==> config.mk <==
export PLATFORM = ihp-sg13g2
export DESIGN_NAME = seg_scan_display
export DESIGN_NICKNAME = d
export VERILOG_FILES = /design/src/rtl/seg_scan_display.sv
export SDC_FILE = /design/constraint.sdc
export NUM_CORES = 1
export LEC_CHECK = 0
export BUFFER_PORTS_ARGS = -buffer_cell sg13g2_buf_2
export CAP_MARGIN = 20
export CORE_MARGIN = 25
export CORE_UTILIZATION = 58
export CTS_CLUSTER_DIAMETER = 50
export DETAILED_ROUTE_END_ITERATION = 12
export GPL_TIMING_DRIVEN = 1
export PLACE_DENSITY = 0.85
export SYNTH_ARGS = -nofsm -noshare
export SYNTH_HDL_FRONTEND = slang
export SYNTH_SLANG_ARGS = --single-unit
==> constraint.sdc <==
create_clock -name clk -period 2.75 [get_ports clk]
set_input_delay 0.6875 -clock clk [delete_from_list [all_inputs] [get_ports clk]]
set_output_delay 0.6875 -clock clk [all_outputs]
set_load 0.03 [all_outputs]
==> src/rtl/seg_scan_display.sv <==
// Multiplexed common-anode 7-segment scanner with double-buffered data.
// Optional leading-zero blanking: define LEADING_ZERO_BLANK_EN.
module seg_scan_display #(
  parameter int DIGITS       = 8,
  parameter int SCAN_DIV     = 100000,
  parameter int BLINK_FRAMES = 250
) (
  input  logic                clk,
  input  logic                rst_n,
  input  logic                load,
  input  logic [4*DIGITS-1:0] data,
  input  logic [DIGITS-1:0]   dp_mask,
  input  logic [DIGITS-1:0]   blank_mask,
  input  logic [DIGITS-1:0]   blink_mask,
  output logic [DIGITS-1:0]   led_en,
  output logic [6:0]          led_seg,
  output logic                led_dp,
  output logic                frame_done
);

  localparam int DW = 4 * DIGITS;
  localparam int PW = $clog2(SCAN_DIV);
  localparam int IW = $clog2(DIGITS);
  localparam int BW = (BLINK_FRAMES > 1) ? $clog2(BLINK_FRAMES) : 1;

  localparam logic [PW-1:0] P_LAST = PW'(SCAN_DIV - 1);
  localparam logic [IW-1:0] I_LAST = IW'(DIGITS - 1);
  localparam logic [BW-1:0] B_LAST = BW'(BLINK_FRAMES - 1);

  logic [PW-1:0]     presc;
  logic [IW-1:0]     idx;
  logic [BW-1:0]     bcnt;
  logic              phase;

  logic [DW-1:0]     pend_data, shd_data;
  logic [DIGITS-1:0] pend_dp, shd_dp;
  logic [DIGITS-1:0] pend_blank, shd_blank;
  logic [DIGITS-1:0] pend_blink, shd_blink;

  logic              tick, started, boundary;
  logic [IW-1:0]     nidx;
  logic [DW-1:0]     nxt_data, src_data;
  logic [DIGITS-1:0] nxt_dp, src_dp;
  logic [DIGITS-1:0] nxt_blank, src_blank;
  logic [DIGITS-1:0] nxt_blink, src_blink;
  logic              src_phase;
  logic [DIGITS-1:0] lz;
  logic [3:0]        nib;
  logic              s_dp, s_blank, s_blink, s_lz;
  logic              dark;
  logic [6:0]        seg_n;
  logic              dp_n;

  function automatic logic [6:0] hex7(input logic [3:0] v);
    unique case (v)
      4'h0: hex7 = 7'b0000001;
      4'h1: hex7 = 7'b1001111;
      4'h2: hex7 = 7'b0010010;
      4'h3: hex7 = 7'b0000110;
      4'h4: hex7 = 7'b1001100;
      4'h5: hex7 = 7'b0100100;
      4'h6: hex7 = 7'b0100000;
      4'h7: hex7 = 7'b0001111;
      4'h8: hex7 = 7'b0000000;
      4'h9: hex7 = 7'b0000100;
      4'hA: hex7 = 7'b0001000;
      4'hB: hex7 = 7'b1100000;
      4'hC: hex7 = 7'b0110001;
      4'hD: hex7 = 7'b1000010;
      4'hE: hex7 = 7'b0110000;
      default: hex7 = 7'b0111000;
    endcase
  endfunction

  // led_en is all ones only before the first slot has been lit
  assign started  = ~&led_en;
  assign tick     = (presc == P_LAST);
  assign boundary = tick && started && (idx == I_LAST);

  always_comb begin
    nidx = '0;
    if (started && idx != I_LAST)
      nidx = IW'(idx + 1'b1);
  end

  assign nxt_data  = load ? data       : pend_data;
  assign nxt_dp    = load ? dp_mask    : pend_dp;
  assign nxt_blank = load ? blank_mask : pend_blank;
  assign nxt_blink = load ? blink_mask : pend_blink;

  // the slot starting on a boundary already belongs to the new frame
  assign src_data  = boundary ? nxt_data  : shd_data;
  assign src_dp    = boundary ? nxt_dp    : shd_dp;
  assign src_blank = boundary ? nxt_blank : shd_blank;
  assign src_blink = boundary ? nxt_blink : shd_blink;
  assign src_phase = (boundary && bcnt == B_LAST) ? ~phase : phase;

`ifdef LEADING_ZERO_BLANK_EN
  logic run;
  always_comb begin
    lz  = '0;
    run = 1'b1;
    for (int i = DIGITS - 1; i > 0; i--) begin
      if (run && src_data[4*i +: 4] == 4'h0)
        lz[i] = 1'b1;
      else
        run = 1'b0;
    end
  end
`else
  assign lz = '0;
`endif

  always_comb begin
    nib     = '0;
    s_dp    = 1'b0;
    s_blank = 1'b0;
    s_blink = 1'b0;
    s_lz    = 1'b0;
    for (int i = 0; i < DIGITS; i++) begin
      if (nidx == IW'(i)) begin
        nib     = src_data[4*i +: 4];
        s_dp    = src_dp[i];
        s_blank = src_blank[i];
        s_blink = src_blink[i];
        s_lz    = lz[i];
      end
    end
  end

  assign dark  = s_blank | (s_blink & src_phase);
  assign seg_n = (dark | s_lz) ? 7'b1111111 : hex7(nib);
  assign dp_n  = dark ? 1'b1 : ~s_dp;

  always_ff @(posedge clk or negedge rst_n) begin
    if (!rst_n) begin
      presc      <= '0;
      idx        <= '0;
      bcnt       <= '0;
      phase      <= 1'b0;
      pend_data  <= '0;
      pend_dp    <= '0;
      pend_blank <= '0;
      pend_blink <= '0;
      shd_data   <= '0;
      shd_dp     <= '0;
      shd_blank  <= '0;
      shd_blink  <= '0;
      led_en     <= '1;
      led_seg    <= 7'b1111111;
      led_dp     <= 1'b1;
      frame_done <= 1'b0;
    end else begin
      presc      <= tick ? '0 : PW'(presc + 1'b1);
      frame_done <= boundary;
      if (load) begin
        pend_data  <= data;
        pend_dp    <= dp_mask;
        pend_blank <= blank_mask;
        pend_blink <= blink_mask;
      end
      if (tick) begin
        idx     <= nidx;
        led_en  <= ~(DIGITS'(1) << nidx);
        led_seg <= seg_n;
        led_dp  <= dp_n;
      end
      if (boundary) begin
        shd_data  <= nxt_data;
        shd_dp    <= nxt_dp;
        shd_blank <= nxt_blank;
        shd_blink <= nxt_blink;
        if (bcnt == B_LAST) begin
          bcnt  <= '0;
          phase <= ~phase;
        end else begin
          bcnt <= BW'(bcnt + 1'b1);
        end
      end
    end
  end

endmodule

==> results.md, run 1 <==
* Global route overflow at 0
* TritonCTS clock tree: built
* Non-Filler Instances at 736
* Uppermost routed layer: Metal5
* Critical path endpoint category: flop
* Synthesized Nets at between 600 and 700
* CTS max path bufs at 3
* Die ar. at between 30000 and 40000 um2
* Routed Metal3 length at 10530 um
* Core area at between 20000 and 25000 um2
* Final Max Tran Viols at 0
* Final TNS setup at 0 ns
* Layout area overhead at 18.27%
* Status: complete, but fails checks
* CP arrival at 2.64 ns
* Global-route wire length before repair at roughly 38000 um
* Wire length on Metal2 at approximately 13000 um
* Seq/Total Area, Yosys at 0.6036
* Nets at 795
* Final number of setup-violating endpoints at 0
* Via density at ~7
* RSZ-0062 raised after global routing: false
* # fillers at 828
* First-pass DRT Iterations at 4
* WP data required at approximately 3 ns
* Largest net degree at the start of global routing at 17
* TritonCTS buffer count at slightly below 50
* Post-synthesis mux area share at 0.1786
* Initial antenna violation count at 0
* Peak supply drop at 4.008 mV
* Compound-Gate Fraction of Synth Area at 0.05869
* Leak pwr at ~510 nW
* Largest family of logic cells by synthesized area: multiplexers
* CP Class: reg2reg
* Tapcell Cnt at 0
* Die Y at 198.7 um
* Final Wtd Congestion at approximately 0.51
* Max cap viols at 0
* Setup Skew at ~0.0098 ns
* Hold buffers post-CTS at 0
* Top Ports at 76
* DR vias at about 5000
* Synth warnings at 1
* Number of routed nets with antenna violations at 0
* Max-fanout violation count at 1
* Share of cells above drive strength 1 at 0.1834
* FF+latch count, synth at between 150 and 200
* Metal4 wire length at between 900 and 1000 um
* Drt drc at 0
* Clk Latency, worst-skew pair at 0.37 ns
* Total GRT Usage at 0.08534
* Final Hold Fails at 0
* Type of origin of the critical path: flop
* Mapped Area at between 10000 and 15000 um2
* 1st-iter DRT viols at 412
* I/O Buffers at between 70 and 80
* Post-cts sizing count at 0
* Hold_ws at 0.2887 ns
* Tot Pwr at 0.005925 W
* Starting Density at 0.6039
* XOR/XNOR share of the synthesized area at 0.02151
* Clk slew on worst S/H paths at around 0.030 ns
* Core Rows at 38
* Syn_area_per_cell at 21.88 um2
* Sink Count at roughly 160
* DIE WIDTH at 198.7 um
* Cell variety after synth at 31
* Final min period at 2.381 ns
* CTS Root Cell: buf_8
* Vias in the first global route at 5289
* Syn Inst Count at 586
* Tcrit/Tclk final at 0.8659
* Hold WC Path Type: reg2reg
* Failing checks: max-fanout violations
* Drt wl/cell at ~34 um
* Hpwl dp at roughly 18000 um
* Worst-path fanout max at 8
* Pwr dens at 390.7 nW/um2
* Post-Route WL at roughly 25000 um
* Placed cell areas at roughly 14000 um2
* Simple-gate share of the synthesized area at 0.1007
* Diode count at 0
* Post-CTS setup repair buffer count at 0
* Design area at 15170 um2
* Worst-margin pin slew at 0.6460 ns
* Peak Freq at about 420 MHz
* Placed insts at slightly below 700
* H-tree levels at 5
* Max-slew headroom at 0.7424
[per-stage QoR]
stage / utilization / setup WS, ns
CTS: 0.7142 / 0.3983
finish: 0.7142 / 0.3688
floorplan: - / 0.5237
global route: 0.7142 / 0.1689
global placement: 0.6429 / 0.4531
detailed placement: 0.6429 / 0.4294
[worst paths after layout]
kind | startpoint | to | slack (ns) | depth (start not counted)
setup / recovery | led_en[6] | led_seg[4] | 0.37 | 12
hold / removal | led_seg[6] | led_seg[6] | 0.29 | 2
setup reg to reg | led_en[6] | led_seg[4] | 0.37 | 12
hold reg to reg | led_seg[6] | led_seg[6] | 0.29 | 2
max in group asynchronous | rst_n | pend_blink[0] | 1.39 | 5
min in group asynchronous | rst_n | shd_data[5] | 0.55 | 1
[layout make-up]
type / instances / area, um2 / area share
clock buffer: 49 / 1504 / 0.09917
sequential: 158 / 7740 / 0.5103
timing repair buffer: 137 / 1143 / 0.07537
clock inverter: 2 / 10.89 / 0.0007178
inverter: 29 / 157.9 / 0.01041
multi-input combinational: 361 / 4610 / 0.3040
[cells by family after synthesis]
group | Yosys count
AOI/OAI and AO/OA | 73
xor gates and xnor gates | 19
buffers and inverters | 67
DFF | 158
muxes | 124
and+or+nand+nor | 145
[layout by cell type (no fill, tap or decap), drive strengths merged]
master | netlist | final
a22oi | 10 | 10
inv | 29 | 31
mux2 | 122 | 122
nor4 | 6 | 6
mux4 | 2 | 2
a21oi | 11 | 11
xnor2 | 11 | 11
nand4 | 11 | 11
nand3 | 19 | 19
nor2b | 9 | 9
xor2 | 8 | 8
dfrbpq | 158 | 158
a221oi | 8 | 8
nor3 | 4 | 4
nand3b | 1 | 1
nand2b | 6 | 6
or2 | 2 | 2
and2 | 16 | 16
o21ai | 36 | 36
or3 | 1 | 1
a21o | 8 | 8
buf | 38 | 186
nand2 | 39 | 39
and3 | 4 | 4
nor2 | 25 | 25
and4 | 2 | 2
[flip-flops by register name, summed over array words and instances, names as in the netlist]
register,cells
led_seg,7
shd_blink,8
phase,1
pend_dp,8
pend_data,32
led_dp,1
led_en,8
idx,3
presc,17
bcnt,8
frame_done,1
pend_blink,8
shd_blank,8
shd_data,32
pend_blank,8
shd_dp,8
[cells in the mapped netlist]
library cell / instances / area (um2)
nor4_2: 2 / 43.55
dfrbpq_1: 158 / 7740
buf_4: 4 / 58.06
nand4_1: 11 / 119.8
buf_1: 28 / 203.2
nor4_1: 4 / 43.55
or2_1: 2 / 18.14
nor2_2: 1 / 10.89
nor3_1: 4 / 36.29
a22oi_1: 10 / 108.5
and4_1: 2 / 29.03
inv_1: 29 / 157.9
and3_1: 4 / 50.80
nand2b_1: 6 / 54.43
mux2_1: 122 / 2214
nand3b_1: 1 / 12.70
o21ai_1: 36 / 326.6
nand2_2: 1 / 10.89
nand3_1: 19 / 172.4
a21oi_1: 11 / 99.79
or3_1: 1 / 12.70
and2_1: 16 / 145.2
mux4_1: 2 / 76.20
xor2_1: 8 / 116.1
buf_2: 6 / 54.43
xnor2_1: 11 / 159.7
a21o_1: 8 / 101.6
nand2_1: 38 / 275.8
a221oi_1: 8 / 116.1
nor2b_1: 9 / 81.65
nor2_1: 24 / 174.2
[routing by layer]
layer,global-route usage,vias to the layer above
Metal5,0,-
Metal4,0.002365,6
Metal3,0.1296,174
Metal2,0.2195,2403
Metal1,-,2474
[power by group]
part / switching, W / total (W) / internal (W)
Combinational: 0.000102 / 0.000209 / 0.000107
Sequential: 0.0000299 / 0.00323 / 0.00320
Clock: 0.000764 / 0.00249 / 0.00173
[worst max-delay path, cell delays in order (launching register included)]
cell and delay [ns]:
dfrbpq_1 0.20, nor4_1 0.33, nand2_1 0.14, nand4_1 0.09
buf_1 0.18, buf_1 0.22, buf_1 0.24, nand2b_1 0.11
a22oi_1 0.10, nand4_1 0.15, a21o_1 0.25, a221oi_1 0.15
a21o_1 0.11
Note: power is estimated with default switching activity, not from simulation.
==> inputs of run 2 (changes only) <==
Settings changed: CTS_BUF_LIST set to sg13g2_buf_16.
==> run 2 against run 1 <==
Compared with the run above: the run still ends with max-fanout violations unresolved; non-clock buffer count stayed put; via count is 0.85% higher; worst hold slack worse by 0.0062 ns; fmax is 4.1% lower; critical path type unchanged; highest routed layer unchanged.
==> results.md, run 2 (same netlist as run 1, synthesis figures left out) <==
* Status: complete, but fails checks
* Failing checks: max-fanout violations
* Max-fanout violation count at 1
* Initial antenna violation count at 0
* I/O Buffers at 75
* Leading cell type in the layout, fill and taps excluded: dfrbpq_1
* Final Wtd Congestion at between 0.5 and 0.6
* Worst R2R Setup Slack at about 0.27 ns
* Pwr dens at 435.5 nW/um2
* Metal4 wire length at between 1000 and 1500 um
* Sink Count at 158
* Post-Route WL at around 24000 um
* Design area at 15890 um2
* Hold WC Path Type: reg2reg
* Core Rows at 38
* Clk Latency, worst-skew pair at between 0.2 and 0.3 ns
* Drt wl/cell at 33.24 um
* Clk slew on worst S/H paths at 0.02 ns
* Leak pwr at 497.7 nW
* Most frequent cells in the layout: dfrbpq_1 (158), mux2_1 (122), buf_2 (82)
* Setup Skew at between 0.015 and 0.02 ns
* Wire length on Metal2 at approximately 13000 um
* Total GRT Usage at 0.08395
* Drt drc at 0
* Via density at about 6.9
* Peak Freq at roughly 400 MHz
* Worst-margin pin slew at just under 0.6 ns
* TritonCTS buffer count at between 40 and 50
* Post-cts sizing count at 0
* Top Ports at 76
* H-tree levels at 5
* Tapcell Cnt at 0
* Hold Crit Endpoint: led_seg[5]
* DIE WIDTH at between 150 and 200 um
* Worst R2R End: led_seg[3]
* Final Max Tran Viols at 0
* Die ar. at between 30000 and 40000 um2
* CP max stage cell: a221oi_1
* Number of routed nets with antenna violations at 0
* Top Registers: pend_data (32), shd_data (32), presc (17)
* Worst hold path depth at 2
* Worst-path fanout max at 8
* Reg power frac at 0.467
* Share of cells above drive strength 1 at 0.1834
* Hold buffers post-CTS at 0
* Final number of setup-violating endpoints at 0
* Peak supply drop at around 6.8 mV
* Diode count at 0
* Largest net degree at the start of global routing at 17
* Final TNS setup at 0 ns
* Starting Density at 0.6039
* First-pass DRT Iterations at 4
* RSZ-0062 raised after global routing: false
* Type of origin of the critical path: flop
* Layout area overhead at 23.87%
* Gate power share at 0.030
* TritonCTS clock tree: built
* CP arrival at roughly 2.7 ns
* Nets at around 800
* Routed Metal3 length at 10690 um
* 1st-iter DRT viols at 403
* Int Power at just under 0.006 W
* CTS Root Cell: buf_16
* Max cap viols at 0
* Die Y at 198.7 um
* Global route overflow at 0
* CP max stage delay at roughly 0.47 ns
* Final Hold Fails at 0
* Clock power share at 0.503
* Crit-path cells: nand4_1 > nor2_2 > buf_1 > nand4_1 > buf_1 > mux2_1 > a221oi_1 > inv_1 > nor2_1 > mux4_1 > o21ai_1
* Vias in the first global route at between 5000 and 6000
* CTS max path bufs at 3
* Max-slew headroom at 0.7627
* Core area at between 20000 and 25000 um2
* Post-CTS setup repair buffer count at 0
* WP data required at slightly below 3 ns
* Tcrit/Tclk final at 0.9029
* Global-route wire length before repair at ~38000 um
* Hold wc startpoint: led_seg[5]
* Hpwl dp at 17910 um
* DR vias at 5100
* Final min period at about 2.5 ns
* CP Class: reg2reg
* R2r startpoint: presc[0]
* Critical path endpoint category: flop
* Placed cell areas at between 10000 and 15000 um2
* Sw Share at 0.1491
* R2R cell count at 11
* Net Sw Power at ~0.0010 W
## run 2: final cells by class
cell class	instances	area, um2
multi-input cells	361	4610
repair buffers	137	1143
clock buffers	49	2223
clock inverters	2	10.89
inverters	29	157.9
fillers	737	5351
flip-flops and latches	158	7740
## run 2: how the worst max path moves through the flow
stage | startpoint | endpoint | slack [ns]
2_1_floorplan | load | led_seg[6] | 0.52
3_3_place_gp | led_en[6] | led_seg[6] | 0.45
3_5_place_dp | led_en[6] | led_seg[2] | 0.43
4_1_cts | presc[0] | led_seg[3] | 0.33
5_1_grt | led_en[4] | led_seg[2] | 0.11
6_report | presc[0] | led_seg[3] | 0.27
## run 2: critical path: cells and delay by family, from the launching register on
| family | cells | cell delay [ns] |
|---|---|---|
| and+or+nand+nor | 4 | 0.67 |
| buffers and inverters | 3 | 0.56 |
| AOI/OAI and AO/OA | 2 | 0.52 |
| muxes | 2 | 0.38 |
| DFF | 1 | 0.22 |
## run 2: routing by layer
metal   GRT usage  vias up  part of all wire
Metal3     0.1315      166              0.44
Metal5          0        -            0.0015
Metal1          -     2482                 -
Metal2     0.2119     2450              0.52
Metal4   0.001239        2             0.043
## run 2: metrics by stage
| step | hold WS [ns] | std cells | setup slack (ns) | total power [W] | util |
|---|---|---|---|---|---|
| 5_1_grt | 0.2986 | 736 | 0.1102 | 0.007050 | 0.7480 |
| 2_1_floorplan | 0.2567 | 586 | 0.5237 | 0.003349 | - |
| 3_3_place_gp | 0.2715 | 685 | 0.4531 | 0.003441 | 0.6429 |
| 4_1_cts | 0.2859 | 736 | 0.3333 | 0.006928 | 0.7480 |
| 6_report | 0.2825 | 736 | 0.2671 | 0.006918 | 0.7480 |
| 3_5_place_dp | 0.2804 | 685 | 0.4294 | 0.003452 | 0.6429 |
## run 2: power by group through the flow
stage	clock, W	combinational [W]	sequential [W]
2_1_floorplan	0	0.000112	0.00324
3_3_place_gp	0	0.000196	0.00325
3_5_place_dp	0	0.000203	0.00325
4_1_cts	0.00349	0.000208	0.00323
5_1_grt	0.00359	0.000226	0.00324
6_report	0.00348	0.000208	0.00323
==> inputs of run 3 (changes only) <==
Settings changed: REMOVE_ABC_BUFFERS set to 1.
==> run 3 against run 2 <==
Compared with the run above: the run still ends with max-fanout violations unresolved; worst hold slack improved by 0.00091 ns; final area increased by 0.14%; fmax increased by 4.1%; routed wire length increased by 0.57%; critical path depth increased by 1; cell count increased by 0.54%; sequential power about the same; clock skew decreased by 0.0090 ns; critical path type unchanged; highest routed layer unchanged.
==> results.md, run 3 (same netlist as run 1, synthesis figures left out) <==
* CTS Root Cell: buf_16
* Core Util, Final at 0.7491
* Tapcell Cnt at 0
* Leading cell type in the layout, fill and taps excluded: dfrbpq_1
* Global-route wire length before repair at between 30000 and 40000 um
* Critical path endpoint category: flop
* Clk Latency, worst-skew pair at roughly 0.29 ns
* Top Ports at 76
* Min setup slack post-route at roughly 0.37 ns
* Max-slew headroom at 0.7914
* Vias in the first global route at between 5000 and 6000
* Sink Count at 158
* TritonCTS clock tree: built
* Share of cells above drive strength 1 at 0.1770
* Type of origin of the critical path: flop
* Setup Skew at ~0.007 ns
* Max-fanout violation count at 1
* Post-Route WL at 24610 um
* CP Class: reg2reg
* Tcrit/Tclk final at 0.8671
* Die ar. at between 30000 and 40000 um2
* Via density at approximately 6.7
* H-tree levels at 5
* First-pass DRT Iterations at 4
* Core area at 21240 um2
* Initial antenna violation count at 0
* Post-CTS setup repair buffer count at 0
* Place WS at 0.3730 ns
* RSZ-0062 raised after global routing: false
* Worst-margin pin slew at ~0.52 ns
* Final min period at between 2 and 2.5 ns
* Pwr dens at about 430 nW/um2
* Leak pwr at slightly below 500 nW
* Routed Metal3 length at slightly above 10000 um
* Most frequent cells in the layout: dfrbpq_1 (158), mux2_1 (122), buf_2 (78)
* DR vias at roughly 5000
* Worst-path fanout max at 8
* Total GRT Usage at 0.08556
* Die Y at roughly 200 um
* Uppermost routed layer: Metal5
* Final number of setup-violating endpoints at 0
* Final Max Tran Viols at 0
* # fillers at 758
* Hold WC Path Type: reg2reg
* Hpwl dp at around 18000 um
* Core Rows at 38
* Clk slew on worst S/H paths at around 0.020 ns
* Final Wtd Congestion at a little under 0.5
* Wire length on Metal2 at roughly 13000 um
* Hold buffers post-CTS at 0
* Peak Freq at about 420 MHz
* Number of routed nets with antenna violations at 0
* Final Hold Fails at 0
* Drt drc at 0
* Nets at between 700 and 800
* Status: complete, but fails checks
* Drt wl/cell at about 33 um
* Metal4 wire length at 1212 um
* Global route overflow at 0
* DIE WIDTH at between 150 and 200 um
* WP data required at 2.90 ns
* Final TNS setup at 0 ns
* Top Registers: pend_data (32), shd_data (32), presc (17)
* Peak supply drop at about 6.3 mV
* I/O Buffers at 75
* Failing checks: max-fanout violations
* TritonCTS buffer count at 49
* Post-cts sizing count at 0
* 1st-iter DRT viols at ~340
* Layout area overhead at 24.04%
* Diode count at 0
* Starting Density at 0.6039
* CP arrival at about 2.5 ns
* Largest net degree at the start of global routing at 17
* Max cap viols at 0
* CTS max path bufs at 3
## run 3: cell types whose count changed in the layout (fill, tap and decap cells not counted), sizes merged
cell	before	now
buf	186	190
## run 3: critical path, stage by stage (launching register included)
cell and delay (ns):
dfrbpq_1 0.25, nand3_1 0.22, nor4_2 0.20, nand4_1 0.22, buf_2 0.17, buf_1 0.15
mux2_1 0.16, nand2_1 0.04, nand3_1 0.28, buf_2 0.19, nor2_1 0.12, mux4_1 0.20
o21ai_1 0.06
## run 3: final timing paths
kind,from,endpoint,slack (ns),depth (start not counted)
max,idx[1],led_seg[3],0.37,12
min,led_seg[6],led_seg[6],0.28,2
max reg2reg,idx[1],led_seg[3],0.37,12
min reg2reg,led_seg[6],led_seg[6],0.28,2
max in group asynchronous,rst_n,bcnt[4],1.25,4
min in group asynchronous,rst_n,pend_data[31],0.80,2
## run 3: metrics by stage
step                      cells  hold WS [ns]  instance area (um2)  total power, W
after detailed placement    689        0.2761                13670        0.003449
after global routing        740        0.3036                15910        0.007057
final                       740        0.2834                15910        0.006915
after floorplan             548        0.2567                12510        0.003339
after CTS                   740        0.2854                15910        0.006929
after global placement      689        0.2727                13670        0.003438
## run 3: where the power goes
part | internal [W] | switching [W]
combinational | 0.000106 | 0.000101
clock | 0.00258 | 0.000899
sequential | 0.00320 | 0.0000288
## run 3: area by class of cell
| type | count | area, um2 | area share |
|---|---|---|---|
| sequential | 158 | 7740 | 0.4866 |
| multi-input combinational | 361 | 4610 | 0.2898 |
| clock buffer | 49 | 2223 | 0.1397 |
| timing repair buffer | 141 | 1165 | 0.07323 |
| inverter | 29 | 157.9 | 0.009924 |
| clock inverter | 2 | 10.89 | 0.0006844 |
## run 3: routing by layer
layer | track usage | vias to the layer above
Metal5 | 0 | -
Metal4 | 0.003492 | 4
Metal1 | - | 2481
Metal2 | 0.2225 | 2357
Metal3 | 0.1272 | 151
